### config.mk
export PLATFORM = ihp-sg13g2
export DESIGN_NAME = led_serializer
export DESIGN_NICKNAME = d
export VERILOG_FILES = /design/src/rtl/led_serializer.sv
export SDC_FILE = /design/constraint.sdc
export NUM_CORES = 1
export LEC_CHECK = 0
export ABC_AREA = 1
export ABC_CLOCK_PERIOD_IN_PS = 1800
export BUFFER_PORTS_ARGS = -buffer_cell sg13g2_buf_2
export CAP_MARGIN = 0
export CORE_MARGIN = 22
export CORE_UTILIZATION = 51
export CTS_CLUSTER_SIZE = 5
export DETAILED_ROUTE_END_ITERATION = 10
export PLACE_DENSITY = 0.79
export SYNTH_ARGS = -nofsm -noshare
export SYNTH_HDL_FRONTEND = slang
export SYNTH_SLANG_ARGS = --single-unit
### constraint.sdc
create_clock -name clk -period 1.8 [get_ports clk]
set_clock_uncertainty 0.2 [all_clocks]
set_input_delay 0.18 -clock clk [delete_from_list [all_inputs] [get_ports clk]]
set_output_delay 0.18 -clock clk [all_outputs]
set_load 0.01 [all_outputs]
### src/rtl/led_serializer.sv
// Serial transmitter: latches a byte on load, shifts it out MSB first, then one
// parity bit, each bit held BIT_PERIOD clocks. Mirrors progress on LEDs and a 7-seg digit.
module led_serializer #(
  parameter int BIT_PERIOD = 50_000_000,
  parameter bit PARITY_ODD = 1'b0
) (
  input  logic       clk,
  input  logic       async_nreset,
  input  logic       load_re,
  input  logic       abort_re,
  input  logic [7:0] data_in,
  output logic       serial_out,
  output logic       busy,
  output logic       done,
  output logic [7:0] leds,
  output logic [7:0] hex
);
  localparam int TW = (BIT_PERIOD > 1) ? $clog2(BIT_PERIOD) : 1;

  typedef enum logic [1:0] {IDLE = 2'd0, SHIFT = 2'd1, PARITY = 2'd2} state_e;

  state_e          state_q, state_d;
  logic [7:0]      shreg_q, shreg_d;
  logic [TW-1:0]   tick_q, tick_d;
  logic [2:0]      bit_q, bit_d;
  logic            par_q, par_d;
  logic            serial_q, serial_d;
  logic            done_q, done_d;
  logic [7:0]      hex_q, hex_d;
  logic            tick_end;

  assign tick_end = (tick_q == TW'(BIT_PERIOD - 1));

  always_comb begin
    state_d = state_q;
    shreg_d = shreg_q;
    tick_d  = tick_q;
    bit_d   = bit_q;
    par_d   = par_q;
    done_d  = 1'b0;
    case (state_q)
      IDLE: begin
        if (load_re && !abort_re) begin
          shreg_d = data_in;
          par_d   = PARITY_ODD ? ~^data_in : ^data_in;
          tick_d  = '0;
          bit_d   = '0;
          state_d = SHIFT;
        end
      end
      SHIFT: begin
        if (abort_re) begin
          state_d = IDLE;
          shreg_d = '0;
          tick_d  = '0;
          bit_d   = '0;
        end else if (tick_end) begin
          tick_d  = '0;
          shreg_d = {shreg_q[6:0], 1'b0};
          bit_d   = bit_q + 3'd1;
          if (bit_q == 3'd7) state_d = PARITY;
        end else begin
          tick_d = tick_q + TW'(1);
        end
      end
      PARITY: begin
        if (abort_re) begin
          state_d = IDLE;
          shreg_d = '0;
          tick_d  = '0;
          bit_d   = '0;
        end else if (tick_end) begin
          state_d = IDLE;
          tick_d  = '0;
          done_d  = 1'b1;
        end else begin
          tick_d = tick_q + TW'(1);
        end
      end
      default: state_d = IDLE;
    endcase
  end

  // Serial and 7-seg outputs are registered from next state so they change
  // in the same cycle as the state they describe.
  always_comb begin
    serial_d = 1'b0;
    hex_d    = 8'h00;
    case (state_d)
      SHIFT:   serial_d = shreg_d[7];
      PARITY:  serial_d = par_d;
      default: serial_d = 1'b0;
    endcase
    if (state_d != IDLE)
      hex_d = {state_d == PARITY, serial_d ? 7'b000_0110 : 7'b011_1111};
  end

  always_ff @(posedge clk or negedge async_nreset) begin
    if (!async_nreset) begin
      state_q  <= IDLE;
      shreg_q  <= '0;
      tick_q   <= '0;
      bit_q    <= '0;
      par_q    <= 1'b0;
      serial_q <= 1'b0;
      done_q   <= 1'b0;
      hex_q    <= 8'h00;
    end else begin
      state_q  <= state_d;
      shreg_q  <= shreg_d;
      tick_q   <= tick_d;
      bit_q    <= bit_d;
      par_q    <= par_d;
      serial_q <= serial_d;
      done_q   <= done_d;
      hex_q    <= hex_d;
    end
  end

  assign serial_out = serial_q;
  assign busy       = (state_q != IDLE);
  assign done       = done_q;
  assign leds       = shreg_q;
  assign hex        = hex_q;
endmodule

==> results.py, run 1 <==
metrics = {
    "cells_and_area": {
        "fin_cells": 344,
        "multi_input_area_um2": 1610,
        "nets": 354,
        "syn2layout_area_growth_pct": 19.9,
        "drive_gt1_share_pct": 16.9,
        "seqCellArea_um2": 2160,
        "antenna_cells": 0,
        "fill_cells": 396,
    },
    "route": {
        "wl_per_cell_um": 21.0,
        "drt-initial-drc-count": 104,
        "ant_nets": 0,
        "first_pass_iters": 4,
        "remaining_drc_errors": 0,
        "via_per_inst": 5.74,
        "wl_um": 7220,
        "vias": 1975,
    },
    "clocking": {
        "cts.sinks": 44,
        "cts_max_path_buffers": 2,
        "clk_pin_slew_ns": 0.05,
        "h-tree-depth": 3,
        "cts-root-buf": "buf_4",
        "clk_latency_ns": 0.23,
        "cts_made_buffers": 9,
        "cts_tree": "done",
    },
    "floorplan": {
        "die_area_um2": 17700,
        "boundaryPins": 31,
        "core-area_um2": 7720,
        "row_count": 23,
        "fp.dieW_um": 133,
        "tapCellCount": 0,
        "initial_core_util_pct": 52.4,
        "fp.dieH_um": 133,
    },
    "pwr": {
        "power.density_nw_per_um2": 458,
        "peakVddDrop_mv": 3.24,
        "p_leak_nw": 206,
        "design_power_total_mw": 2.22,
    },
    "sta": {
        "slew_viol_final": 0,
        "drv_fanout": 0,
        "rsz0062_at_grt": "true",
        "fin_crit_sh_pct": 101,
        "worstMarginPinSlew_ns": 0.264,
        "hold_viol": 0,
        "setup_tns_ns": -0.0560,
        "layout_setup_ws_ns": -0.0189,
        "fmax_mhz": 550,
        "max-slew-margin-rel_pct": 89.5,
        "period_needed_ns": 1.82,
        "setup_viol": 4,
    },
    "worst_setup_path": {
        "path_buf_inv": 0,
        "required_ns": 1.72,
        "cpMostUsedCell": "nor3_2",
        "crit_path_cell_trace": "nand2_2, nor3_2, nand4_1, nor3_2, nand4_1, nor3_2, nand3_1, nor2_2, xnor2_1, nor2_1",
        "path_max_fanout": 4,
        "critical_path_arrival_ns": 1.74,
        "critPathMaxStageDelay_ns": 0.20,
        "end_kind": "register",
        "worst_setup_path_start_kind": "register",
        "slowest_stage": "dfrbpq_2",
        "worstSetupPathType": "register to register",
        "reg2reg_from": "tick_q[1]$_DFFE_PN0P_",
        "worstSetupStartpoint": "tick_q[1]$_DFFE_PN0P_",
        "crit_family": "simple AND/OR/NAND/NOR gates",
    },
    "outcome": {
        "violations": "negative setup slack",
        "outcome": "complete, but fails checks",
    },
    "synth": {
        "yosys.area.top_type_share_pct": 53.3,
        "ys_top_cells_by_count": "dfrbpq_1 (44), inv_1 (40), nand2_1 (38)",
        "syn-mean-instance-area_um2": 15.2,
        "post_synth_num_cell_types": 28,
        "yosys.area.top_type": "dfrbpq_1",
        "synthTopCellsByArea": "dfrbpq_1 (53%), nand2_1 (6.8%), nor2_1 (5.6%), inv_1 (5.4%), a21oi_1 (3.6%)",
        "syn_inst": 266,
        "synth-main-ff-cell": "dfrbpq_1",
        "synth-seq-cells": 44,
        "mappedNetlistArea_um2": 4050,
        "synth_most_common_cell": "dfrbpq_1",
        "ys_seq_area_share_pct": 53.3,
        "ys_warn_count": 1,
        "synth_fp_nets": 278,
    },
    "place": {
        "numPortBuffers": 29,
        "finalWeightedCongestion": 0.510,
        "dpl.hpwl_um": 5540,
        "placed_cells": 308,
    },
    "global_route": {
        "antenna_found_initial": 0,
        "grt_pass1_vias": 1884,
        "grt.overflow.total": 0,
        "grt_pass1_wl_um": 11400,
        "gr-usage-all-layers_pct": 5.71,
        "grt_start_max_net_pins": 9,
    },
    "min_path": {
        "hold_path.class": "input pin to register",
        "hp-start": "load_re",
    },
    "job": {
        "max_cap_viol_count": 0,
    },
}
## final timing paths
check                                          to  slack [ns]  cells past startpoint
max reg2reg                tick_q[23]$_DFFE_PN0P_       -0.02                     10
min in group asynchronous     leds[3]$_DFFE_PN0P_        0.34                      2
min                          state_q[0]$_DFF_PN0_        0.08                      3
min reg2reg                tick_q[21]$_DFFE_PN0P_        0.10                      2
max                        tick_q[23]$_DFFE_PN0P_       -0.02                     10
max in group asynchronous  tick_q[19]$_DFFE_PN0P_        0.62                      4
## repair_timing
action,4_1_cts,5_1_grt
hold endpoints to repair,11,0
resized for setup,0,8
pin swaps,1,15
setup endpoints to repair,3,16
setup buffers,2,11
hold buffers,10,0
cloned,0,0
## through the flow
step | util, % | setup slack, ns | area (um2) | hold slack (ns)
after floorplan | - | 0.115 | 4050 | 0.0614
after detailed placement | 57.1 | 0.00773 | 4410 | 0.0865
final | 62.8 | -0.0189 | 4850 | 0.0803
after global placement | 57.1 | 0.0920 | 4410 | 0.0704
after global routing | 62.8 | -0.135 | 4850 | 0.108
after CTS | 61.4 | 0.0212 | 4740 | 0.0836
## cell families (layout without fill, tap and decap cells)
group,count (synthesis),count (layout),synth area share [%]
buffers and inverters,49,127,7.08
XOR/XNOR,9,9,3.23
AND/OR/NAND/NOR,120,120,26.0
AO/OA/AOI/OAI,43,43,10.3
other,1,1,0.179
flip-flops,44,44,53.3
## worst reg2reg max path: stages (launching register included)
cell and delay (ns):
dfrbpq_2 0.20, nand2_2 0.06, nor3_2 0.13, nand4_1 0.20
nor3_2 0.15, nand4_1 0.19, nor3_2 0.15, nand3_1 0.19
nor2_2 0.09, xnor2_1 0.09, nor2_1 0.05
## power breakdown
group	internal, mW	total, mW	switching, mW
Clock	0.190	0.402	0.211
Sequential	1.44	1.48	0.0371
Combinational	0.142	0.341	0.199
Total	1.78	2.22	0.447
## cell type report
class,count,area share [%]
flip-flops and latches,44,44.5
multi-input cells,172,33.2
repair buffers,73,14.2
inverters,41,4.75
clock buffers,9,2.69
clock inverters,4,0.449
tie cells,1,0.150
## layout by cell type (no fill, tap or decap), types with 3 or more instances in the layout
cell type      Yosys  layout
inv_1             40      43
dfrbpq_1          44      42
nand2_1           38      36
buf_1              8      33
nor2_1            31      29
buf_2              0      29
o21ai_1           16      16
a21oi_1           16      16
nand3_1           12      12
dlygate4sd3_1      0      10
nand4_1            9       9
a22oi_1            9       9
buf_4              0       9
nor3_1             7       7
xnor2_1            7       7
nor3_2             6       6
nand2b_1           5       5
nor2_2             2       4
nand2_2            1       3
## state kept, by name, indices dropped and copies added (netlist names)
signal	count
bit_q	3
done	1
serial_out	1
par_q	1
tick_q	26
hex	2
leds	8
state_q	2
## per-layer routing
layer   wire, um  vias up  GRT usage, %
Metal5         0        -             0
Metal3      2760       67          7.86
Metal2      4150      853          16.0
Metal1         -     1055             -
Metal4       307        0             0
Power figures use the tool's default switching activity.
==> run 2: changes to the inputs <==
--- a/config.mk
+++ b/config.mk
@@ -10,10 +10,10 @@
 export BUFFER_PORTS_ARGS = -buffer_cell sg13g2_buf_2
 export CAP_MARGIN = 0
 export CORE_MARGIN = 22
-export CORE_UTILIZATION = 51
+export CORE_UTILIZATION = 52
 export CTS_CLUSTER_SIZE = 5
 export DETAILED_ROUTE_END_ITERATION = 10
-export PLACE_DENSITY = 0.79
+export PLACE_DENSITY = 0.8
 export SYNTH_ARGS = -nofsm -noshare
 export SYNTH_HDL_FRONTEND = slang
 export SYNTH_SLANG_ARGS = --single-unit
==> run 2 against run 1 <==
  * The flow still finishes with violations (negative setup slack)
  * Flip-flop and latch count did not move
  * Critical path depth down 1
  * Non-clock buffer count grew 14
  * Sequential power barely moved
  * Critical endpoint is now tick_q[22]$_DFFE_PN0P_
==> results.py, run 2 (same netlist as run 1, synthesis figures left out) <==
metrics = {
    "outcome": {
        "outcome": "complete, but fails checks",
        "violations": "negative setup slack",
    },
    "cells_and_area": {
        "largest-register": "tick_q",
        "drive_gt1_share_pct": 17.0,
        "syn2layout_area_growth_pct": 22.3,
        "final_common_cell": "buf_1",
        "antenna_cells": 0,
        "nets": 368,
        "seqCellArea_um2": 2160,
        "finish.instance_area_um2": 4950,
        "multi_input_area_um2": 1610,
        "largest_reg_flops": 26,
        "fill_cells": 388,
        "final_cell_mix": "buf_1 (45), inv_1 (42), dfrbpq_1 (41)",
    },
    "worst_setup_path": {
        "required_ns": 1.70,
        "worstSetupPathType": "register to register",
        "rrSetupSlack_ns": -0.03,
        "path_max_fanout": 4,
        "worst_setup_path_start_kind": "register",
        "end_kind": "register",
        "critical_path_arrival_ns": 1.73,
    },
    "pwr": {
        "power.density_nw_per_um2": 465,
        "peakVddDrop_mv": 4.91,
        "p_leak_nw": 194,
    },
    "route": {
        "first_pass_iters": 4,
        "wl_um": 7790,
        "via_per_inst": 5.70,
        "wl_per_cell_um": 21.8,
        "vias": 2040,
        "ant_nets": 0,
        "drt-initial-drc-count": 83,
        "remaining_drc_errors": 0,
    },
    "place": {
        "placed_area_um2": 4410,
        "finalWeightedCongestion": 0.501,
        "numPortBuffers": 29,
        "dpl.hpwl_um": 5320,
    },
    "floorplan": {
        "tapCellCount": 0,
        "boundaryPins": 31,
        "fp.dieH_um": 132,
        "fp.dieW_um": 132,
        "die_area_um2": 17500,
        "row_count": 23,
        "core-area_um2": 7640,
        "initial_core_util_pct": 53.0,
    },
    "clocking": {
        "cts_tree": "done",
        "cts-root-buf": "buf_4",
        "h-tree-depth": 3,
        "clk_latency_ns": 0.23,
        "cts_made_buffers": 9,
        "cts_max_path_buffers": 2,
        "clk_pin_slew_ns": 0.04,
        "cts.sinks": 44,
    },
    "sta": {
        "hold_viol": 0,
        "holdWs_ns": 0.0833,
        "worstMarginPinSlew_ns": 0.256,
        "fmax_mhz": 545,
        "fin_crit_sh_pct": 102,
        "slew_viol_final": 0,
        "setup_viol": 2,
        "max-slew-margin-rel_pct": 89.8,
        "layout_setup_ws_ns": -0.0342,
        "drv_fanout": 0,
        "period_needed_ns": 1.83,
        "rsz0062_at_grt": "true",
    },
    "job": {
        "max_cap_viol_count": 0,
    },
    "global_route": {
        "grt_pass1_vias": 1923,
        "gr-usage-all-layers_pct": 5.92,
        "antenna_found_initial": 0,
        "grt_start_max_net_pins": 9,
        "grt_pass1_wl_um": 11500,
        "grt.overflow.total": 0,
    },
    "min_path": {
        "hold_path.class": "input pin to register",
    },
}
-- run 2: power by group --
part / switching, mW / internal (mW)
Clock: 0.212 / 0.190
Combinational: 0.236 / 0.183
Sequential: 0.0372 / 1.45
Total: 0.485 / 1.82
-- run 2: what timing repair did --
action                     in CTS  in global routing
resized for setup               0                  9
hold buffers                   10                  0
setup endpoints to repair       0                 22
hold endpoints to repair       14                  0
setup buffers                   0                 27
-- run 2: metal layers --
| layer | routed length [um] | GRT usage (%) |
|---|---|---|
| Metal2 | 4690 | 16.4 |
| Metal3 | 2900 | 8.34 |
| Metal4 | 186 | 0 |
| Metal5 | 13 | 0 |
-- run 2: critical path: stages (launching register included) --
cell      delay [ns]
dfrbpq_2        0.20
nand2_2         0.06
nor3_2          0.10
nand4_1         0.18
nor3_2          0.13
nand4_1         0.22
nor3_2          0.16
nand3_1         0.19
nand2b_1        0.16
a21oi_1         0.10
-- run 2: layout make-up --
class	count	share of cell area, %
inverter	41	4.69
tie	1	0.147
clock inverter	4	0.440
clock buffer	9	2.64
multi-input combinational	172	32.6
timing repair buffer	87	15.9
sequential	44	43.7
-- run 2: through the flow --
| step | setup TNS [ns] | worst slack, ns | instances | total power, mW | utilization (%) |
|---|---|---|---|---|---|
| global route | -0.634 | -0.152 | 358 | 2.40 | 64.8 |
| detailed placement | 0 | 0.0236 | 308 | 1.80 | 57.8 |
| global placement | 0 | 0.0798 | 308 | 1.79 | 57.8 |
| floorplan | 0 | 0.115 | 266 | 1.67 | - |
| finish | -0.0346 | -0.0342 | 358 | 2.30 | 64.8 |
| CTS | 0 | 0.00680 | 331 | 2.21 | 61.9 |
-- run 2: worst paths after layout --
kind                                           to  cells past startpoint             startpoint
hold reg to reg              bit_q[2]$_DFFE_PN0P_                      2   bit_q[2]$_DFFE_PN0P_
hold / removal               state_q[0]$_DFF_PN0_                      3                load_re
setup reg to reg           tick_q[22]$_DFFE_PN0P_                      9  tick_q[0]$_DFFE_PN0P_
max in group asynchronous   tick_q[7]$_DFFE_PN0P_                      4           async_nreset
setup / recovery           tick_q[22]$_DFFE_PN0P_                      9  tick_q[0]$_DFFE_PN0P_
min in group asynchronous    bit_q[0]$_DFFE_PN0P_                      2           async_nreset
==> run 3: changes to the inputs <==
--- a/config.mk
+++ b/config.mk
@@ -10,10 +10,11 @@
 export BUFFER_PORTS_ARGS = -buffer_cell sg13g2_buf_2
 export CAP_MARGIN = 0
 export CORE_MARGIN = 22
-export CORE_UTILIZATION = 52
+export CORE_UTILIZATION = 53
+export CTS_BUF_LIST = sg13g2_buf_4
 export CTS_CLUSTER_SIZE = 5
 export DETAILED_ROUTE_END_ITERATION = 10
-export PLACE_DENSITY = 0.8
+export PLACE_DENSITY = 0.81
 export SYNTH_ARGS = -nofsm -noshare
 export SYNTH_HDL_FRONTEND = slang
 export SYNTH_SLANG_ARGS = --single-unit
==> run 3 against run 2 <==
  * The flow now finishes without violations
  * Die area down 1.3%
  * Via count shrank 3.4%
  * Highest routed layer is now Metal4
  * Count of clock-buffer cells in the layout stayed put
  * Critical endpoint is now tick_q[23]$_DFFE_PN0P_
  * Critical path depth grew 2
  * Largest power group unchanged
==> results.py, run 3 (same netlist as run 1, synthesis figures left out) <==
metrics = {
    "outcome": {
        "outcome": "finished, final reports clean",
    },
    "route": {
        "wl_per_cell_um": 21.4,
        "wl_um": 7260,
        "remaining_drc_errors": 0,
        "first_pass_iters": 4,
        "via_per_inst": 5.81,
        "ant_nets": 0,
        "vias": 1971,
        "drt-initial-drc-count": 84,
    },
    "clocking": {
        "cts.sinks": 44,
        "cts_tree": "done",
        "clk_pin_slew_ns": 0.04,
        "cts_made_buffers": 9,
        "clk_latency_ns": 0.22,
        "h-tree-depth": 3,
        "cts-root-buf": "buf_4",
        "cts_max_path_buffers": 2,
    },
    "place": {
        "numPortBuffers": 29,
        "placed_area_um2": 4390,
        "dpl.hpwl_um": 5450,
        "finalWeightedCongestion": 0.497,
        "placed_cells": 306,
        "dp_slack_ns": 0.0309,
    },
    "cells_and_area": {
        "drive_gt1_share_pct": 17.7,
        "largest-register": "tick_q",
        "final_cell_mix": "inv_1 (44), dfrbpq_1 (41), nand2_1 (38)",
        "syn2layout_area_growth_pct": 18.5,
        "finish.instance_area_um2": 4800,
        "antenna_cells": 0,
        "final_common_cell": "inv_1",
        "nets": 349,
        "fin_cells": 339,
        "final_util_pct": 66.4,
        "largest_reg_flops": 26,
    },
    "floorplan": {
        "core-area_um2": 7220,
        "tapCellCount": 0,
        "die_area_um2": 17300,
        "initial_core_util_pct": 56.0,
        "row_count": 22,
        "fp.dieW_um": 131,
        "fp.dieH_um": 131,
        "boundaryPins": 31,
    },
    "worst_setup_path": {
        "worstSetupPathType": "register to register",
        "slowest_stage": "dfrbpq_2",
        "required_ns": 1.71,
        "end_kind": "register",
        "crit_path_cell_trace": "nand2_2, nor3_2, nand4_1, buf_2, nor3_2, nand4_1, nor3_2, nand3_1, nor2_2, xnor2_1, nor2_1",
        "critPathMaxStageDelay_ns": 0.21,
        "cpMostUsedCell": "nor3_2",
        "path_max_fanout": 4,
        "worst_setup_path_start_kind": "register",
        "critical_path_arrival_ns": 1.65,
    },
    "global_route": {
        "grt_pass1_vias": 1986,
        "antenna_found_initial": 0,
        "grt_pass1_wl_um": 11300,
        "gr-usage-all-layers_pct": 5.70,
        "grt.overflow.total": 0,
        "grt_start_max_net_pins": 9,
    },
    "sta": {
        "hold_viol": 0,
        "layout_setup_ws_ns": 0.0581,
        "holdWs_ns": 0.0466,
        "setup_tns_ns": 0,
        "slew_viol_final": 0,
        "fmax_mhz": 574,
        "drv_fanout": 0,
        "setup_viol": 0,
        "max-slew-margin-rel_pct": 91.2,
        "fin_crit_sh_pct": 96.8,
        "period_needed_ns": 1.74,
        "rsz0062_at_grt": "true",
        "worstMarginPinSlew_ns": 0.220,
    },
    "pwr": {
        "design_power_total_mw": 2.21,
        "p_leak_nw": 177,
        "power.density_nw_per_um2": 461,
        "peakVddDrop_mv": 6.08,
    },
    "job": {
        "max_cap_viol_count": 0,
    },
    "min_path": {
        "hold_path.class": "input pin to register",
    },
}
-- run 3: per-layer routing --
metal | vias up | wire length (um) | track usage [%]
Metal5 | - | 0 | 0
Metal4 | 0 | 202 | 0.188
Metal3 | 35 | 2870 | 8.53
Metal2 | 892 | 4190 | 14.9
Metal1 | 1044 | - | -
-- run 3: worst paths after layout --
| kind | startpoint | to | slack [ns] | cells after the start |
|---|---|---|---|---|
| max | tick_q[1]$_DFFE_PN0P_ | tick_q[23]$_DFFE_PN0P_ | 0.06 | 11 |
| min | abort_re | done$_DFF_PN0_ | 0.05 | 4 |
| max reg2reg | tick_q[1]$_DFFE_PN0P_ | tick_q[23]$_DFFE_PN0P_ | 0.06 | 11 |
| min reg2reg | tick_q[14]$_DFFE_PN0P_ | tick_q[14]$_DFFE_PN0P_ | 0.09 | 2 |
| max in group asynchronous | async_nreset | tick_q[4]$_DFFE_PN0P_ | 0.62 | 4 |
| min in group asynchronous | async_nreset | tick_q[13]$_DFFE_PN0P_ | 0.37 | 2 |
-- run 3: layout make-up --
| cell class | count | area, um2 |
|---|---|---|
| fill | 343 | 2430 |
| sequential | 44 | 2160 |
| multi-input combinational | 172 | 1610 |
| timing repair buffer | 68 | 642 |
| inverter | 41 | 229 |
| clock buffer | 9 | 131 |
| clock inverter | 4 | 21.8 |
| tie | 1 | 7.26 |
-- run 3: worst max-delay path: cells and delay by family (launching register included) --
kind | cells | cell delay (ns)
flip-flops | 1 | 0.21
XOR/XNOR | 1 | 0.09
AND/OR/NAND/NOR | 9 | 1.01
buffers and inverters | 1 | 0.12
-- run 3: power by group --
part           switching [mW]  internal [mW]
clock                   0.208          0.190
sequential             0.0368           1.45
combinational           0.199          0.133
total                   0.444           1.77
-- run 3: timing repair --
item | in CTS | in global routing
hold buffers | 9 | 0
endpoints found under the setup margin | 0 | 19
setup buffers | 0 | 11
endpoints found under the hold margin | 9 | 0
gates resized for setup | 0 | 7
